<file path="src/rtl/obsidian_pkg.sv">
// Shared definitions for the obsidian datapath: ALU codes, R-type funct values,
// instruction field layout and the issue-sequencer state encoding.
package obsidian_pkg;

  localparam int XLEN = 32;
  localparam int RLEN = 5;

  localparam logic [2:0] ALU_OR  = 3'b000;
  localparam logic [2:0] ALU_ADD = 3'b001;
  localparam logic [2:0] ALU_AND = 3'b010;
  localparam logic [2:0] ALU_XOR = 3'b011;
  localparam logic [2:0] ALU_SUB = 3'b100;
  localparam logic [2:0] ALU_SRA = 3'b101;

  localparam logic [5:0] OP_RTYPE = 6'h00;
  localparam logic [5:0] FN_OR    = 6'h25;
  localparam logic [5:0] FN_ADD   = 6'h20;
  localparam logic [5:0] FN_AND   = 6'h24;
  localparam logic [5:0] FN_XOR   = 6'h26;
  localparam logic [5:0] FN_SUB   = 6'h22;
  localparam logic [5:0] FN_SRA   = 6'h03;

  // Field order fixes the bit positions: op[31:26] rs[25:21] rt[20:16] rd[15:11] shamt[10:6] funct[5:0]
  typedef struct packed {
    logic [5:0]      op;
    logic [RLEN-1:0] rs;
    logic [RLEN-1:0] rt;
    logic [RLEN-1:0] rd;
    logic [4:0]      shamt;
    logic [5:0]      funct;
  } rtype_t;

  typedef enum logic [2:0] {
    S_IDLE   = 3'd0,
    S_DECODE = 3'd1,
    S_READ   = 3'd2,
    S_EXEC   = 3'd3,
    S_WB     = 3'd4
  } state_e;

endpackage

</file>
<file path="src/rtl/obsidian_alu_decode.sv">
// Combinational R-type decoder: op/funct to ALU control code plus legality.
module obsidian_alu_decode
  import obsidian_pkg::*;
(
  input  logic [5:0] op,
  input  logic [5:0] funct,
  output logic [2:0] alu_control,
  output logic       legal
);

  always_comb begin
    alu_control = ALU_OR;
    legal       = (op == OP_RTYPE);
    case (funct)
      FN_OR:   alu_control = ALU_OR;
      FN_ADD:  alu_control = ALU_ADD;
      FN_AND:  alu_control = ALU_AND;
      FN_XOR:  alu_control = ALU_XOR;
      FN_SUB:  alu_control = ALU_SUB;
      FN_SRA:  alu_control = ALU_SRA;
      default: legal       = 1'b0;
    endcase
  end

endmodule

</file>
<file path="src/rtl/obsidian_alu_seq.sv">
// Five-state issue sequencer: accept, decode, read operands, capture ALU result,
// write back. Illegal words bounce straight back to IDLE with a one-cycle pulse.
module obsidian_alu_seq
  import obsidian_pkg::*;
(
  input  logic            clk,
  input  logic            rst,
  input  logic            instr_valid,
  output logic            instr_ready,
  input  logic [31:0]     instr,
  output logic [RLEN-1:0] rf_ra_addr,
  output logic [RLEN-1:0] rf_rb_addr,
  input  logic [XLEN-1:0] rf_ra_data,
  input  logic [XLEN-1:0] rf_rb_data,
  output logic [XLEN-1:0] alu_a,
  output logic [XLEN-1:0] alu_b,
  output logic [2:0]      alu_control,
  output logic [4:0]      alu_shamt,
  input  logic [XLEN-1:0] alu_c,
  output logic            wb_en,
  output logic [RLEN-1:0] wb_addr,
  output logic [XLEN-1:0] wb_data,
  output logic            illegal,
  output logic            busy
);

  state_e state, nxt;
  rtype_t iq;
  logic [2:0] dec_ctl;
  logic       dec_legal;

  obsidian_alu_decode u_dec (
    .op          (iq.op),
    .funct       (iq.funct),
    .alu_control (dec_ctl),
    .legal       (dec_legal)
  );

  always_ff @(posedge clk or posedge rst) begin
    if (rst) state <= S_IDLE;
    else     state <= nxt;
  end

  always_comb begin
    nxt = state;
    case (state)
      S_IDLE:   if (instr_valid && instr_ready) nxt = S_DECODE;
      S_DECODE: nxt = dec_legal ? S_READ : S_IDLE;
      S_READ:   nxt = S_EXEC;
      S_EXEC:   nxt = S_WB;
      S_WB:     nxt = S_IDLE;
      default:  nxt = S_IDLE;
    endcase
  end

  assign busy = (state != S_IDLE);

  always_ff @(posedge clk or posedge rst) begin
    if (rst) begin
      iq          <= '0;
      instr_ready <= 1'b0;
      illegal     <= 1'b0;
      wb_en       <= 1'b0;
      rf_ra_addr  <= '0;
      rf_rb_addr  <= '0;
      alu_control <= '0;
      alu_shamt   <= '0;
      wb_addr     <= '0;
      alu_a       <= '0;
      alu_b       <= '0;
      wb_data     <= '0;
    end else begin
      // Ready is registered from the next state so it is high exactly while in IDLE.
      instr_ready <= (nxt == S_IDLE);
      illegal     <= (state == S_DECODE) && !dec_legal;
      wb_en       <= (state == S_EXEC) && (wb_addr != '0);
      case (state)
        S_IDLE:   if (instr_valid && instr_ready) iq <= rtype_t'(instr);
        S_DECODE: if (dec_legal) begin
          rf_ra_addr  <= iq.rs;
          rf_rb_addr  <= iq.rt;
          alu_control <= dec_ctl;
          alu_shamt   <= iq.shamt;
          wb_addr     <= iq.rd;
        end
        S_READ: begin
          alu_a <= rf_ra_data;
          alu_b <= rf_rb_data;
        end
        S_EXEC:   wb_data <= alu_c;
        default:  ;
      endcase
    end
  end

endmodule

</file>
<file path="config.mk">
export PLATFORM = ihp-sg13g2
export DESIGN_NAME = obsidian_alu_seq
export DESIGN_NICKNAME = d
export VERILOG_FILES = /design/src/rtl/obsidian_pkg.sv /design/src/rtl/obsidian_alu_decode.sv /design/src/rtl/obsidian_alu_seq.sv
export SDC_FILE = /design/constraint.sdc
export NUM_CORES = 1
export LEC_CHECK = 0
export BUFFER_PORTS_ARGS = -buffer_cell sg13g2_buf_2
export CORE_MARGIN = 18
export CORE_UTILIZATION = 35
export CTS_BUF_LIST = sg13g2_buf_2
export CTS_CLUSTER_SIZE = 8
export DETAILED_ROUTE_END_ITERATION = 10
export PLACE_DENSITY_LB_ADDON = 0.05
export SETUP_SLACK_MARGIN = 0.4
export SLEW_MARGIN = 20
export SYNTH_ARGS = -nofsm -noshare
export SYNTH_HDL_FRONTEND = slang
export SYNTH_SLANG_ARGS = --single-unit
</file>
<file path="constraint.sdc">
create_clock -name clk -period 3.95 [get_ports clk]
set_clock_uncertainty 0.1 [all_clocks]
set_input_delay 0.395 -clock clk [delete_from_list [all_inputs] [get_ports clk]]
set_output_delay 0.395 -clock clk [all_outputs]
set_load 0.01 [all_outputs]
</file>
==> impl_metrics.yaml <==
setup_path:
  crit_arrival_ns: 1.99
  cp_slowest_cell: "nand2_1"
  slowest_delay_ns: 0.27
  path_class: "reg -> reg"
  cp_max_fo: 8
  cp_num_buf_inv: 4
  endpoint_kind: "flop"
  worstPathCellList: "nor2_1, nand2_1, buf_2, buf_1, buf_1, buf_1, mux2_1"
  crit_family: "buffers and inverters"
  crit_top_cell: "buf_1"
  crit_required_ns: 4.17
  start_kind: "flop"
outcome:
  status: "finished with violations"
  violations: "max-fanout violations"
clock_network:
  cts.reportedPaths.clkPinSlew_ns: 0.06
  cts_tree: "built"
  htree_levels: 5
  cts_sinks: 157
  cts_resized: 0
  clk_latency_ns: 0.43
  cts_buffer_depth: 3
  cts_setup_buffers: 0
  numCtsBuffers: 49
  cts_root_buf: "buf_2"
floorplan:
  ios: 254
  dieArea_sq_um: 45600
  fp.dieW_um: 214
  die_h_um: 214
  rows: 46
  core_area_sq_um: 30800
  start_util: 0.358
  n_tap_cell: 0
cells_and_area:
  regArea_sq_um: 7690
  finalNetCount: 957
  drive_gt1_frac: 0.377
  fill_cells: 1612
  multi_input_area_sq_um: 3070
  layout_common_cells: "305 x buf_2, 157 x dfrbpq_1, 145 x mux2_1"
  area_delta_synth_final_pct: 44.7
  fin_cells: 827
  mostFrequentLayoutCell: "buf_2"
  insertedDiodeCount: 0
place:
  place_congestion: 0.526
  portBuffers: 253
  place_hpwl_um: 19900
  numPlacedInstances: 647
global_routing:
  grt-ovfl-total: 0
  grt_pass1_wl_um: 34900
  grt_util_all_layers: 0.0703
  grt_antenna_before_repair: 0
  grt_max_degree: 17
  grt_pass1_vias: 4527
detailed_routing:
  drtPass1Iterations: 4
  vias_per_cell: 5.37
  drt_wl_total_um: 26500
  drt-initial-drc-count: 127
  ant_nets: 0
  drc_errors: 0
  via_count: 4438
  drt-wirelength-per-cell_um: 32.1
power_and_ir_drop:
  peakVddDrop_uv: 2820
  p_leak_nw: 1070
  power_density_nw_per_um2: 243
timing:
  finalCritPeriodShare: 0.448
  rsz0062_at_grt: "false"
  slew_violations: 0
  setup_viol: 0
  drv_fanout: 1
  tightest_slew_ns: 0.330
  timing.fmax_mhz: 565
  final_hold_viol_count: 0
  period_needed_ns: 1.77
  setup_tns_ns: 0
  slew_headroom: 0.868
run:
  maxCapViolations: 0
yosys:
  synth-seq-cells: 157
  synth.distinct_cells: 19
  syn-num-nets: 500
  seq_area_frac_synth: 0.697
  synth.avg_cell_area_sq_um: 29.9
  synth_cells: 369
  synth_area_sq_um: 11000
  ys_warn_count: 1
hold_path:
  hp-class: "in -> reg"
-- logic make-up after synthesis --
family / share of synthesized area
mux: 0.247
flops: 0.697
buf+inv: 0.0251
compound gates: 0.00888
simple gates: 0.0219
-- worst reg2reg max path: cells and delay by family (launching register included) --
family | cells | stage delay, ns
buffers and inverters | 4 | 0.81
AND/OR/NAND/NOR | 2 | 0.36
flip-flops | 1 | 0.20
multiplexers | 1 | 0.18
-- layer usage --
layer,part of all wire,wire [um],vias to the layer above,GRT usage
Metal3,0.47,12600,22,0.125
Metal4,0.0034,89,0,0
Metal1,-,-,2331,-
Metal5,0,0,-,0
Metal2,0.52,13900,2085,0.159
-- final timing paths --
check                                 start      endpoint  slack (ns)  cells past startpoint
worst max-delay path               state[0]      alu_a[7]        2.18                      7
worst min-delay path            instr_valid   instr_ready        0.16                      4
worst max register to register     state[0]      alu_a[7]        2.18                      7
worst min register to register     state[2]   instr_ready        0.20                      2
max in group asynchronous               rst  alu_shamt[1]        2.58                      6
min in group asynchronous               rst       illegal        0.21                      2
-- final cells by class --
| cell class | instances | area share |
|---|---|---|
| Multi-Input combinational cell | 186 | 0.192 |
| Clock inverter | 3 | 0.00102 |
| Timing Repair Buffer | 424 | 0.295 |
| Inverter | 8 | 0.00273 |
| Sequential cell | 157 | 0.482 |
| Clock buffer | 49 | 0.0278 |
-- stage by stage --
stage                util  total power [mW]  hold WS, ns  instance area [sq um]  worst slack [ns]
floorplan               -              2.93        0.169                  11000             0.574
global placement    0.436              3.22        0.192                  13400              2.14
detailed placement  0.436              3.22        0.185                  13400              2.08
CTS                 0.451              3.82      0.00903                  13900              2.15
global route        0.518              4.03        0.133                  16000              2.02
finish              0.518              3.88        0.161                  16000              2.18
-- power breakdown --
group          switching [mW]  internal [mW]
logic                   0.239          0.381
clock network           0.369          0.247
registers               0.113           2.53
-- sequential cells by signal, indices dropped and copies added (netlist names) --
signal / flops
rf_rb_addr: 5
illegal: 1
state: 3
wb_data: 32
alu_shamt: 5
instr_ready: 1
rf_ra_addr: 5
alu_control: 3
wb_addr: 5
wb_en: 1
iq: 32
alu_a: 32
alu_b: 32
-- cell usage after synthesis --
| cell | n | share of area |
|---|---|---|
| dfrbpq_1 | 157 | 0.70 |
| nand2_1 | 11 | 0.0072 |
| nor2b_1 | 3 | 0.0025 |
| o21ai_1 | 4 | 0.0033 |
| buf_8 | 1 | 0.0021 |
| buf_1 | 9 | 0.0059 |
| nor2_1 | 3 | 0.0020 |
| mux2_1 | 145 | 0.24 |
| nand3_1 | 2 | 0.0016 |
| buf_2 | 6 | 0.0049 |
| inv_1 | 8 | 0.0039 |
| a21oi_1 | 4 | 0.0033 |
| nor4_1 | 2 | 0.0020 |
| buf_16 | 2 | 0.0082 |
| nor4_2 | 2 | 0.0039 |
| nand4_1 | 1 | 0.00099 |
| a21o_1 | 2 | 0.0023 |
| mux2_2 | 5 | 0.0090 |
| or2_1 | 2 | 0.0016 |
-- repair_timing --
action,in CTS,in global routing
hold buffers,0,128
setup endpoints to repair,0,0
hold endpoints to repair,0,128
No activity file was read; power rests on OpenSTA's default activity.
